`src/rtl/run_ctrl_if.sv`:
```
//------------------------------------------------------------------------------
// Module   : run_ctrl_if
// Purpose  : Request/status bundle between a run requester and run_ctrl.
//            master : requester side (drives go/abort/done_i, observes status)
//            slave  : run_ctrl side (samples requests, drives status)
// Signals  : go, abort, done_i          - requests and core completion flag
//            start_o, busy, finished,
//            timed_out, cycle_cnt[15:0] - controller status
// Revision : 1.0 - initial release
//------------------------------------------------------------------------------
`default_nettype none

interface run_ctrl_if;
    logic        go;
    logic        abort;
    logic        done_i;
    logic        start_o;
    logic        busy;
    logic        finished;
    logic        timed_out;
    logic [15:0] cycle_cnt;

    modport master (
        output go, abort, done_i,
        input  start_o, busy, finished, timed_out, cycle_cnt
    );

    modport slave (
        input  go, abort, done_i,
        output start_o, busy, finished, timed_out, cycle_cnt
    );
endinterface

`default_nettype wire

```
`src/rtl/run_ctrl.sv`:
```
//------------------------------------------------------------------------------
// Module   : run_ctrl
// Purpose  : Sequences a core through start (held in reset), run and
//            completion, counting RUN cycles with an optional watchdog.
// Ports    : clk            - clock, rising edge active
//            rst_n          - asynchronous active-low reset
//            bus (slave)    - go/abort/done_i in; start_o/busy/finished/
//                             timed_out/cycle_cnt out
// Params   : START_CYCLES   - cycles start_o is held high in START (1..15)
//            TIMEOUT        - RUN cycle limit for the watchdog (1..65534)
// Macro    : RUN_CTRL_TIMEOUT_EN - when defined, compiles in the watchdog
//            and the TOUT state; otherwise timed_out is tied low.
// Revision : 1.0 - initial release
//------------------------------------------------------------------------------
`default_nettype none

module run_ctrl #(
    parameter int          START_CYCLES = 2,
    parameter logic [15:0] TIMEOUT      = 16'd4000
) (
    input  wire        clk,
    input  wire        rst_n,
    run_ctrl_if.slave  bus
);

    typedef enum logic [2:0] {
        S_IDLE  = 3'd0,
        S_START = 3'd1,
        S_RUN   = 3'd2,
        S_DONE  = 3'd3
`ifdef RUN_CTRL_TIMEOUT_EN
        , S_TOUT = 3'd4
`endif
    } state_t;

    localparam logic [3:0] c_START_LAST = 4'(START_CYCLES - 1);

    state_t      r_state;
    state_t      w_state_next;
    logic [3:0]  r_scnt;
    logic [3:0]  w_scnt_next;
    logic [15:0] r_cnt;
    logic [15:0] w_cnt_next;
    logic [15:0] w_cnt_inc;

    // Saturating RUN-cycle increment.
    assign w_cnt_inc = (r_cnt == 16'hFFFF) ? r_cnt : (r_cnt + 16'd1);

    always_ff @(posedge clk or negedge rst_n) begin
        if (!rst_n) begin
            r_state <= S_IDLE;
            r_scnt  <= 4'd0;
            r_cnt   <= 16'd0;
        end else begin
            r_state <= w_state_next;
            r_scnt  <= w_scnt_next;
            r_cnt   <= w_cnt_next;
        end
    end

    always_comb begin
        w_state_next = r_state;
        w_scnt_next  = r_scnt;
        w_cnt_next   = r_cnt;

        // abort overrides everything; the count of the abandoned run is kept.
        if (bus.abort) begin
            w_state_next = S_IDLE;
        end else begin
            case (r_state)
                S_IDLE, S_DONE
`ifdef RUN_CTRL_TIMEOUT_EN
                , S_TOUT
`endif
                : begin
                    if (bus.go) begin
                        w_state_next = S_START;
                        w_scnt_next  = 4'd0;
                        w_cnt_next   = 16'd0;
                    end
                end
                S_START: begin
                    if (r_scnt == c_START_LAST) begin
                        w_state_next = S_RUN;
                    end else begin
                        w_scnt_next = r_scnt + 4'd1;
                    end
                end
                S_RUN: begin
                    // Completion is checked first so it wins over the watchdog;
                    // the completing cycle still counts as a RUN cycle.
                    if (bus.done_i) begin
                        w_state_next = S_DONE;
                        w_cnt_next   = w_cnt_inc;
`ifdef RUN_CTRL_TIMEOUT_EN
                    end else if (r_cnt == TIMEOUT) begin
                        w_state_next = S_TOUT;
`endif
                    end else begin
                        w_cnt_next = w_cnt_inc;
                    end
                end
                default: begin
                    w_state_next = S_IDLE;
                end
            endcase
        end
    end

    // Status is decoded from the state register only.
    assign bus.start_o   = (r_state != S_RUN);
    assign bus.busy      = (r_state == S_START) || (r_state == S_RUN);
    assign bus.finished  = (r_state == S_DONE);
`ifdef RUN_CTRL_TIMEOUT_EN
    assign bus.timed_out = (r_state == S_TOUT);
`else
    assign bus.timed_out = 1'b0;
`endif
    assign bus.cycle_cnt = r_cnt;

endmodule

`default_nettype wire

```
`src/flat_wrapper.sv`:
```
// flat-port wrapper written by rule: the top's interface ports become plain ports
module run_ctrl_flat 
#(
    parameter int          START_CYCLES = 2,
    parameter logic [15:0] TIMEOUT      = 16'd4000
)
  (clk, rst_n, bus_go, bus_abort, bus_done_i, bus_start_o, bus_busy, bus_finished, bus_timed_out, bus_cycle_cnt);
  run_ctrl_if bus_i ();
  input  wire clk;
  input  wire rst_n;
  input wire logic [$bits(bus_i.go)-1:0] bus_go;
  input wire logic [$bits(bus_i.abort)-1:0] bus_abort;
  input wire logic [$bits(bus_i.done_i)-1:0] bus_done_i;
  output wire logic [$bits(bus_i.start_o)-1:0] bus_start_o;
  output wire logic [$bits(bus_i.busy)-1:0] bus_busy;
  output wire logic [$bits(bus_i.finished)-1:0] bus_finished;
  output wire logic [$bits(bus_i.timed_out)-1:0] bus_timed_out;
  output wire logic [$bits(bus_i.cycle_cnt)-1:0] bus_cycle_cnt;
  assign bus_i.go = bus_go;
  assign bus_i.abort = bus_abort;
  assign bus_i.done_i = bus_done_i;
  assign bus_start_o = bus_i.start_o;
  assign bus_busy = bus_i.busy;
  assign bus_finished = bus_i.finished;
  assign bus_timed_out = bus_i.timed_out;
  assign bus_cycle_cnt = bus_i.cycle_cnt;
  run_ctrl #(.START_CYCLES(START_CYCLES), .TIMEOUT(TIMEOUT)) u_core (.clk(clk), .rst_n(rst_n), .bus(bus_i));
endmodule
```
`config.mk`:
```
export PLATFORM = ihp-sg13g2
export DESIGN_NAME = run_ctrl_flat
export DESIGN_NICKNAME = d
export VERILOG_FILES = /design/src/rtl/run_ctrl_if.sv /design/src/rtl/run_ctrl.sv /design/src/flat_wrapper.sv
export SDC_FILE = /design/constraint.sdc
export NUM_CORES = 1
export LEC_CHECK = 0
export BUFFER_PORTS_ARGS = -buffer_cell sg13g2_buf_4
export CORE_AREA = 22 22 94 97
export CTS_CLUSTER_SIZE = 8
export DETAILED_ROUTE_END_ITERATION = 7
export DIE_AREA = 0 0 116 119
export HOLD_SLACK_MARGIN = 0.1
export PLACE_DENSITY = 0.75
export SLEW_MARGIN = 20
export SYNTH_ARGS = -nofsm -noshare
export SYNTH_HDL_FRONTEND = slang
export SYNTH_SLANG_ARGS = --single-unit
```
`constraint.sdc`:
```
create_clock -name clk -period 1.1 [get_ports clk]
set_input_delay 0.165 -clock clk [delete_from_list [all_inputs] [get_ports clk]]
set_output_delay 0.165 -clock clk [all_outputs]
set_load 0.005 [all_outputs]
```
==> results of run 1 <==
[synth_stat cells (2+ instances only)]
| library cell | instances | share of area [%] |
|---|---|---|
| and3_2 | 2 | 1.0 |
| a21o_1 | 7 | 3.5 |
| dfrbpq_1 | 22 | 43 |
| buf_4 | 3 | 1.7 |
| nand4_1 | 4 | 1.7 |
| nor3_1 | 3 | 1.1 |
| xor2_1 | 3 | 1.7 |
| and3_1 | 3 | 1.5 |
| nor2_1 | 17 | 4.9 |
| o21ai_1 | 22 | 7.9 |
| nand3_1 | 11 | 4.0 |
| nand2b_1 | 8 | 2.9 |
| and2_1 | 5 | 1.8 |
| buf_8 | 2 | 1.9 |
| nor4_1 | 3 | 1.3 |
| nor2b_1 | 4 | 1.4 |
| buf_2 | 2 | 0.72 |
| a21oi_1 | 8 | 2.9 |
| and4_1 | 7 | 4.0 |
| nand3b_1 | 2 | 1.0 |
| nor2b_2 | 2 | 1.0 |
| inv_1 | 6 | 1.3 |
| a221oi_1 | 2 | 1.2 |
| nand2_1 | 10 | 2.9 |
[worst max path at each step]
stage	startpoint	slack (ns)	cells past startpoint	to
2_1_floorplan	u_core.bus.cycle_cnt[6]$_DFFE_PN0P_	0.02	6	u_core.bus.cycle_cnt[12]$_DFFE_PN0P_
3_3_place_gp	u_core.bus.cycle_cnt[6]$_DFFE_PN0P_	0.05	6	u_core.bus.cycle_cnt[5]$_DFFE_PN0P_
3_5_place_dp	u_core.bus.cycle_cnt[6]$_DFFE_PN0P_	-0.02	6	u_core.bus.cycle_cnt[4]$_DFFE_PN0P_
4_1_cts	u_core.bus.cycle_cnt[15]$_DFFE_PN0P_	-0.002	6	u_core.bus.cycle_cnt[3]$_DFFE_PN0P_
5_1_grt	u_core.bus.cycle_cnt[3]$_DFFE_PN0P_	-0.06	6	u_core.bus.cycle_cnt[4]$_DFFE_PN0P_
6_report	u_core.bus.cycle_cnt[3]$_DFFE_PN0P_	-0.008	6	u_core.bus.cycle_cnt[4]$_DFFE_PN0P_
[placed cells by master (no fill, tap or decap), types with 2 or more instances in the layout]
cell type,count
nand2_1,10
and3_2,2
nand3b_1,2
a21oi_1,8
dfrbpq_1,17
o21ai_1,22
xor2_1,3
nand3_1,11
buf_4,29
buf_2,3
and4_2,3
nor2b_1,3
and2_1,5
nor2b_2,3
buf_1,36
and3_1,3
a21o_1,7
and4_1,5
nor2_1,16
nor4_1,3
a221oi_1,2
nand2b_1,8
nand4_1,4
dfrbpq_2,5
nor3_1,3
inv_1,8
[power breakdown]
group	switching (mW)	internal, mW
logic	0.215	0.204
registers	0.0530	1.19
clock network	0.168	0.173
[cell families after synthesis]
group / Yosys count / share of synthesized area, %
AND/OR/NAND/NOR: 84 / 32.4
AO/OA/AOI/OAI: 40 / 15.9
flip-flops: 22 / 42.8
buffers and inverters: 15 / 6.20
XOR/XNOR: 4 / 2.31
other: 1 / 0.288
[stage by stage]
stage / power, mW / area (µm²)
after floorplan: 1.51 / 2520
final: 2.01 / 3160
after global routing: 2.10 / 3160
after CTS: 2.01 / 3090
after global placement: 1.65 / 2990
after detailed placement: 1.67 / 2990
[repair_timing]
action | 4_1_cts | 5_1_grt
hold endpoints to repair | 0 | 0
setup buffers | 2 | 7
pin swaps | 3 | 14
resized for setup | 1 | 9
hold buffers | 0 | 0
setup endpoints to repair | 4 | 20
[routing by layer]
layer	track usage (%)	vias to the layer above	part of all wire, %
Metal3	7.20	54	38
Metal4	0.316	2	5.3
Metal1	-	737	-
Metal5	0	-	0.13
Metal2	15.4	631	56
[registers in the layout (all words and copies together) (netlist names)]
register / cells
u_core.r_state: 2
u_core.bus.cycle_cnt: 16
u_core.r_scnt: 4
[worst max-delay path, delay by kind of cell, from the launching register on]
family | cells | cell delay, ns
compound gates | 2 | 0.23
buf+inv | 1 | 0.10
flops | 1 | 0.19
simple gates | 3 | 0.48
[final cells by class]
class / instances / area [µm²]
fill: 284 / 1970
timing repair buffer: 64 / 660
inverter: 7 / 39.9
multi-input combinational: 128 / 1290
clock inverter: 2 / 10.9
sequential: 22 / 1090
clock buffer: 5 / 72.6
tie: 1 / 7.26
==> impl_metrics.yaml, run 1 <==
placed_design:
  hpwlAfterDp_mm: 4.25
  port_buffers: 23
  post-place-cells: 213
  gp_congestion: 0.499
  pre_cts_ws_ns: -0.0197
sta:
  drv_fanout: 0
  worst_slew_pin_slew_ns: 0.225
  max_freq_ghz: 0.903
  relSlewSlack_pct: 91.0
  finalHoldViolCount: 0
  setup_viol: 1
  fin_skew_ns: 0.00169
  whs_ns: 0.131
  tns_ns: -0.00774
  fin_ws_ns: -0.00774
  layout_min_cycle_time_ns: 1.11
  grt_setup_unrepaired: "true"
  report.final.slew_viol_count: 0
  min_period_over_period_pct: 101
route:
  wl_metal3_mm: 2.01
  drcViolationCount: 0
  routedWlPerCell_um: 23.0
  antenna_left: 0
  vias: 1424
  via_per_inst: 6.22
  wl_mm: 5.27
  wl_metal2_mm: 2.97
  drt_iter0_markers: 71
  wl_metal4_um: 277
  first_pass_iters: 5
synthesis:
  ys_ff_latch: 22
  synth-seq-area-share_pct: 42.8
  synth_cells: 166
  syn_avg_cell_area_um2: 15.2
  synth_nets: 171
  synth_area_mm2: 0.00252
  synth_flop_cell: "dfrbpq_1"
  ys.warnings.count: 1
  ys_types: 32
power_and_ir_drop:
  power.density_mw_per_mm2: 634
  peakVddDrop_uv: 5610
  power.leakage_nw: 140
clock_tree:
  clk_pin_slew_worst_paths_ns: 0.04
  cts_sinks: 22
  cts_tree: "done"
  cts_made_buffers: 5
  insertion_delay_ns: 0.19
  htreeDepth: 2
  cts_root_buf: "buf_4"
  clock_path_buffers: 2
worst_setup_path:
  cp_slowest_cell: "and4_2"
  slowest_delay_ns: 0.22
  startpoint_type: "flip-flop"
  critPathMaxFanout: 6
  crit_chain: "and4_2 -> buf_2 -> and4_2 -> nor2_2 -> o21ai_1 -> a21o_1"
  worst_r2r_endpoint: "u_core.bus.cycle_cnt[4]$_DFFE_PN0P_"
  reg2reg_slack_ns: -0.008
  critPathKind: "reg -> reg"
  crit_top_cell: "and4_2"
  reg2reg_depth: 6
  crit_path_end_kind: "flip-flop"
  crit_arrival_ns: 1.18
  r2r-start: "u_core.bus.cycle_cnt[3]$_DFFE_PN0P_"
  required_ns: 1.18
floorplan:
  die-area_mm2: 0.0138
  io_pins: 25
  fp.dieH_um: 119
  die_w_um: 116
  start_util_pct: 49.0
  tapCellCount: 0
  num_rows: 19
  core_area_mm2: 0.00514
global_route:
  grt_pass1_wl_mm: 8.41
  grt_pass1_vias: 1383
  grt_max_degree: 9
  antenna_found_initial: 0
  grt_use_total_pct: 5.42
  overflow: 0
run_status:
  run_status: "finished, violations left"
  violations: "negative setup slack"
worst_hold_path:
  hold_class: "in -> reg"
  worstHoldEndpoint: "u_core.r_state[0]$_DFFE_PN0P_"
  hp-start: "bus_abort"
  worstHoldPathCells: 2
finish:
  layout-drive-gt1-share_pct: 21.4
  areaGrowthSynthToFinish_pct: 25.7
  utilization_pct: 61.6
  stdcell_count: 229
  nNetsFinal: 234
  diodes: 0
run:
  drv_cap: 0
Note: power is estimated with default switching activity, not from simulation.
==> run 2: changes to the inputs <==
--- a/config.mk
+++ b/config.mk
@@ -5,13 +5,14 @@
 export SDC_FILE = /design/constraint.sdc
 export NUM_CORES = 1
 export LEC_CHECK = 0
+export ABC_AREA = 1
 export BUFFER_PORTS_ARGS = -buffer_cell sg13g2_buf_4
-export CORE_AREA = 22 22 94 97
+export CORE_AREA = 22 22 92 95
 export CTS_CLUSTER_SIZE = 8
 export DETAILED_ROUTE_END_ITERATION = 7
-export DIE_AREA = 0 0 116 119
+export DIE_AREA = 0 0 114 117
 export HOLD_SLACK_MARGIN = 0.1
-export PLACE_DENSITY = 0.75
+export PLACE_DENSITY = 0.74
 export SLEW_MARGIN = 20
 export SYNTH_ARGS = -nofsm -noshare
 export SYNTH_HDL_FRONTEND = slang
==> run 2 against run 1 <==
Compared with the run above: the run still ends with negative setup slack unresolved; clock power increased by 7.9%; utilization increased by 5.4 points; critical path type unchanged; clock skew increased by 0.0038 ns; routed wire length increased by 1.4%.
==> impl_metrics.yaml, run 2 <==
synthesis:
  synth_top_cell_area_share_pct: 45.7
  yosysTopAreaCell: "dfrbpq_1"
  synth_cells: 178
  synth_nets: 183
  ys.warnings.count: 1
  synth_area_mm2: 0.00236
  ys_ff_latch: 22
  ys_types: 22
  synth-seq-area-share_pct: 45.7
  yosysMostFrequentCell: "nand2_1"
  synthTopCellsByCount: "37 x nand2_1, 26 x nor2_1, 24 x inv_1, 22 x dfrbpq_1, 18 x nand3_1"
  synth_flop_cell: "dfrbpq_1"
  synthTopCellsByArea: "dfrbpq_1 46%, nand2_1 11%, nor2_1 8.0%, nand3_1 6.9%, nor3_1 6.2%"
  syn_avg_cell_area_um2: 13.3
run_status:
  run_status: "finished, violations left"
  violations: "negative setup slack"
sta:
  layout_min_cycle_time_ns: 1.51
  finalHoldViolCount: 0
  report.final.slew_viol_count: 0
  drv_fanout: 0
  whs_ns: 0.181
  fin_skew_ns: 0.00544
  worst_slew_pin_slew_ns: 0.242
  relSlewSlack_pct: 90.3
  grt_setup_unrepaired: "true"
  max_freq_ghz: 0.663
  min_period_over_period_pct: 137
  fin_ws_ns: -0.409
  tns_ns: -6.04
  setup_viol: 16
route:
  drcViolationCount: 0
  wl_mm: 5.35
  via_per_inst: 5.60
  first_pass_iters: 4
  routedWlPerCell_um: 20.9
  antenna_left: 0
  drt_iter0_markers: 71
  vias: 1434
floorplan:
  num_rows: 19
  die-area_mm2: 0.0133
  fp.dieH_um: 117
  start_util_pct: 47.2
  core_area_mm2: 0.00500
  io_pins: 25
  tapCellCount: 0
  die_w_um: 114
global_route:
  antenna_found_initial: 0
  grt_max_degree: 9
  grt_use_total_pct: 5.69
  metal2_usage_pct: 15.4
  grt_pass1_wl_mm: 8.35
  metal4_usage_pct: 0
  grt_pass1_vias: 1354
  grt_use_metal3_pct: 8.16
  top_usage_layer: "Metal2"
  overflow: 0
finish:
  layout-drive-gt1-share_pct: 33.2
  final_common_cell: "buf_1"
  nNetsFinal: 260
  largest_reg_flops: 16
  n_fill_cell: 255
  layout_common_cells: "43 x buf_1, 31 x buf_4, 22 x nand2_2, 21 x inv_1, 21 x nor2_1"
  diodes: 0
  stdcell_count: 256
  areaGrowthSynthToFinish_pct: 41.9
clock_tree:
  clock_path_buffers: 2
  clk_pin_slew_worst_paths_ns: 0.05
  cts_tree: "done"
  insertion_delay_ns: 0.19
  cts_sinks: 22
  htreeDepth: 2
  cts_root_buf: "buf_4"
  cts_hold_buf: 0
  cts_made_buffers: 5
placed_design:
  post-place-cells: 240
  port_buffers: 23
  gp_congestion: 0.506
  hpwlAfterDp_mm: 4.07
power_and_ir_drop:
  peakVddDrop_uv: 6530
  power.leakage_nw: 124
  power.density_mw_per_mm2: 715
  power_mw: 2.39
worst_setup_path:
  startpoint_type: "flip-flop"
  critPathMaxFanout: 2
  crit_arrival_ns: 1.58
  required_ns: 1.17
  critPathKind: "reg -> reg"
  crit_path_end_kind: "flip-flop"
worst_hold_path:
  hold_class: "in -> async"
run:
  drv_cap: 0
[run 2: changes by cell type after synthesis, sizes merged, moves of 6 or more]
cell and delta:
a21o -7, and4 -8, inv +17, nand2 +31, nand2b -6, nand3 +7, nor2 +9, nor3 +16
o21ai -17
[run 2: cell type report]
class / instances / area, µm² / area share [%]
clock inverter: 2 / 10.9 / 0.325
sequential: 22 / 1090 / 32.5
timing repair buffer: 77 / 836 / 25.0
tie: 1 / 7.26 / 0.217
clock buffer: 6 / 79.8 / 2.38
multi-input combinational: 124 / 1180 / 35.2
inverter: 24 / 147 / 4.39
[run 2: logic make-up (layout without fill, tap and decap cells)]
family                 count (synthesis)  count (layout)  share of synthesized area [%]
buffers and inverters                 31             109                           8.85
other                                  1               1                          0.308
and+or+nand+nor                      114             114                           40.9
muxes                                  1               1                          0.769
DFF                                   22              22                           45.7
AOI/OAI and AO/OA                      9               9                           3.46
[run 2: final timing paths]
check	to	cells past startpoint	slack, ns	startpoint
max in group asynchronous	u_core.bus.cycle_cnt[12]$_DFFE_PN0P_	2	0.61	rst_n
min in group clk	u_core.r_state[1]$_DFFE_PN0P_	4	0.25	bus_abort
max reg2reg	u_core.bus.cycle_cnt[12]$_DFFE_PN0P_	12	-0.41	u_core.bus.cycle_cnt[1]$_DFFE_PN0P_
min	u_core.r_state[0]$_DFFE_PN0P_	1	0.18	rst_n
min reg2reg	u_core.bus.cycle_cnt[15]$_DFFE_PN0P_	2	0.33	u_core.bus.cycle_cnt[15]$_DFFE_PN0P_
max	u_core.bus.cycle_cnt[12]$_DFFE_PN0P_	12	-0.41	u_core.bus.cycle_cnt[1]$_DFFE_PN0P_
[run 2: worst max-delay path: stages (launching register included)]
cell	delay, ns
dfrbpq_2	0.20
nand2_2	0.05
nor3_2	0.09
nand4_1	0.16
buf_1	0.12
nor2_2	0.06
nand3_1	0.13
nor3_2	0.13
buf_1	0.11
nor2_1	0.03
nor3_1	0.10
nand3_1	0.14
nand2_2	0.06
[run 2: metrics by stage]
stage / utilization (%) / setup WS, ns / area, µm²
3_5_place_dp: 59.8 / -0.461 / 2990
3_3_place_gp: 59.8 / -0.278 / 2990
5_1_grt: 67.0 / -0.508 / 3350
6_report: 67.0 / -0.409 / 3350
2_1_floorplan: - / -0.329 / 2360
4_1_cts: 63.2 / -0.391 / 3160
[run 2: power by group]
group          switching (mW)  internal, mW  total, mW
Sequential             0.0580          1.25       1.30
Combinational           0.374         0.349      0.723
Clock                   0.184         0.183      0.368
[run 2: repair_timing]
| action | 4_1_cts | 5_1_grt |
|---|---|---|
| gates resized for setup | 11 | 32 |
| setup endpoints to repair | 18 | 22 |
| pin swaps | 6 | 8 |
| setup buffers | 6 | 4 |
[run 2: per-layer routing]
metal   vias up  wire, µm
Metal1      742         -
Metal5        -         0
Metal2      654      3090
Metal3       38      2060
Metal4        0       198
==> run 3: changes to the inputs <==
--- a/config.mk
+++ b/config.mk
@@ -7,10 +7,12 @@
 export LEC_CHECK = 0
 export ABC_AREA = 1
 export BUFFER_PORTS_ARGS = -buffer_cell sg13g2_buf_4
-export CORE_AREA = 22 22 92 95
+export CELL_PAD_IN_SITES_DETAIL_PLACEMENT = 1
+export CELL_PAD_IN_SITES_GLOBAL_PLACEMENT = 1
+export CORE_AREA = 22 22 102 105
 export CTS_CLUSTER_SIZE = 8
 export DETAILED_ROUTE_END_ITERATION = 7
-export DIE_AREA = 0 0 114 117
+export DIE_AREA = 0 0 124 127
 export HOLD_SLACK_MARGIN = 0.1
 export PLACE_DENSITY = 0.74
 export SLEW_MARGIN = 20
==> run 3 against run 2 <==
Compared with the run above: the flow still finishes with violations (negative setup slack); register-to-register slack worse by 0.07 ns; critical path depth increased by 1; largest power group unchanged; routed wire length grew 12%; critical endpoint is now u_core.bus.cycle_cnt[8]$_DFFE_PN0P_; largest cell class unchanged; global-route usage down 0.47 points; sequential power barely moved; power is 0.85% lower; non-clock buffer count rose by 5; hold slack got worse by 0.0012 ns; via count up 0.63%; clock power rose by 3%; sequential cell count is the same; die area rose by 18%; critical path type unchanged.
==> impl_metrics.yaml, run 3 (synthesis gave the netlist of run 2 again) <==
run_status:
  run_status: "finished, violations left"
  violations: "negative setup slack"
sta:
  drv_fanout: 0
  report.final.slew_viol_count: 0
  setup_viol: 16
  tns_ns: -7.01
  fin_ws_ns: -0.477
  finalHoldViolCount: 0
  grt_setup_unrepaired: "true"
  relSlewSlack_pct: 90.4
  layout_min_cycle_time_ns: 1.58
  min_period_over_period_pct: 143
  fin_skew_ns: 0.00515
  max_freq_ghz: 0.634
  worst_slew_pin_slew_ns: 0.242
clock_tree:
  cts_sinks: 22
  cts_root_buf: "buf_4"
  insertion_delay_ns: 0.20
  clock_path_buffers: 2
  cts_made_buffers: 5
  cts_tree: "done"
  cts_hold_buf: 0
  clk_pin_slew_worst_paths_ns: 0.05
  htreeDepth: 2
run:
  drv_cap: 0
worst_setup_path:
  startpoint_type: "flip-flop"
  critPathMaxFanout: 5
  required_ns: 1.17
  crit_path_end_kind: "flip-flop"
  slowest_delay_ns: 0.19
  cp_slowest_cell: "dfrbpq_2"
  crit_chain: "nand2_2 -> nor3_2 -> nand4_1 -> buf_2 -> nor3_2 -> nand4_1 -> nor3_2 -> nand3_1 -> buf_2 -> nand2_2 -> buf_4 -> nand2_2 -> nand2_1"
  crit_arrival_ns: 1.65
  critPathKind: "reg -> reg"
placed_design:
  hpwlAfterDp_mm: 4.51
  port_buffers: 23
  pre_cts_ws_ns: -0.464
  gp_congestion: 0.519
  place_area_mm2: 0.00296
power_and_ir_drop:
  power.share.combinational_pct: 29.2
  power.share.clock_pct: 16.0
  seqPwrFrac_pct: 54.9
  p_int_mw: 1.74
  power.leakage_nw: 174
  swShare_pct: 26.7
  power.density_mw_per_mm2: 715
  netSwitchingPower_uw: 634
  peakVddDrop_uv: 6420
  power_mw: 2.37
finish:
  areaGrowthSynthToFinish_pct: 40.7
  final_area_mm2: 0.00332
  diodes: 0
  largest_reg_flops: 16
  nNetsFinal: 265
  layout-drive-gt1-share_pct: 30.3
  final_common_cell: "buf_1"
  n_fill_cell: 480
  layout_common_cells: "49 x buf_1, 30 x buf_4, 28 x nand2_1, 20 x inv_1, 20 x nor2_1"
floorplan:
  io_pins: 25
  start_util_pct: 37.3
  die_w_um: 124
  fp.dieH_um: 127
  tapCellCount: 0
  core_area_mm2: 0.00633
  num_rows: 21
  die-area_mm2: 0.0157
worst_hold_path:
  hold_class: "in -> async"
route:
  vias: 1443
  antenna_left: 0
  drt_iter0_markers: 70
  via_per_inst: 5.53
  wl_mm: 5.99
  drcViolationCount: 0
  first_pass_iters: 4
  routedWlPerCell_um: 22.9
global_route:
  grt_max_degree: 9
  grt_pass1_vias: 1475
  overflow: 0
  antenna_found_initial: 0
  grt_pass1_wl_mm: 9.09
  grt_use_total_pct: 5.22
## run 3: stage by stage
stage | hold WS, ns | instances | util (%)
finish | 0.180 | 261 | 52.5
global route | 0.170 | 261 | 52.5
CTS | 0.176 | 254 | 49.7
detailed placement | 0.318 | 239 | 46.9
global placement | 0.307 | 239 | 46.9
floorplan | 0.262 | 178 | -
## run 3: worst paths after layout
| kind | startpoint | endpoint | slack, ns | depth (start not counted) |
|---|---|---|---|---|
| setup reg to reg | u_core.bus.cycle_cnt[0]$_DFFE_PN0P_ | u_core.bus.cycle_cnt[8]$_DFFE_PN0P_ | -0.48 | 13 |
| hold reg to reg | u_core.r_scnt[0]$_DFFE_PN0P_ | u_core.r_scnt[0]$_DFFE_PN0P_ | 0.33 | 2 |
| max in group asynchronous | rst_n | u_core.bus.cycle_cnt[10]$_DFFE_PN0P_ | 0.61 | 2 |
| min in group clk | bus_abort | u_core.r_state[1]$_DFFE_PN0P_ | 0.25 | 4 |
| setup / recovery | u_core.bus.cycle_cnt[0]$_DFFE_PN0P_ | u_core.bus.cycle_cnt[8]$_DFFE_PN0P_ | -0.48 | 13 |
| hold / removal | rst_n | u_core.r_state[1]$_DFFE_PN0P_ | 0.18 | 1 |
## run 3: critical path, delay by kind of cell (launching register included)
kind,cells,cell delay (ns)
and+or+nand+nor,10,0.91
buffers and inverters,3,0.35
DFF,1,0.19
## run 3: power by group through the flow
stage	Combinational (mW)	Clock, mW	Sequential, mW
after floorplan	0.315	0	1.30
after global placement	0.547	0	1.29
after detailed placement	0.572	0	1.30
after CTS	0.601	0.384	1.29
after global routing	0.761	0.424	1.31
final	0.693	0.379	1.30
## run 3: repair_timing
action                     4_1_cts  5_1_grt
resized for setup                9       28
pin swaps                        2       14
hold endpoints to repair         0        0
setup endpoints to repair       19       23
setup buffers                    7        7
## run 3: routing by layer
metal	up-vias	share of wire [%]	global-route usage, %	wire, µm
Metal5	-	0.32	0	19
Metal4	2	2.5	0	151
Metal3	27	40	7.91	2400
Metal2	666	57	13.8	3410
Metal1	748	-	-	-
## run 3: cell type report
cell class	count	area, µm²	area share, %
Multi-Input combinational cell	124	1160	35.0
Sequential cell	22	1090	32.8
Timing Repair Buffer	82	822	24.8
Inverter	24	149	4.48
Clock buffer	6	79.8	2.41
Clock inverter	2	10.9	0.328
Tie cell	1	7.26	0.219
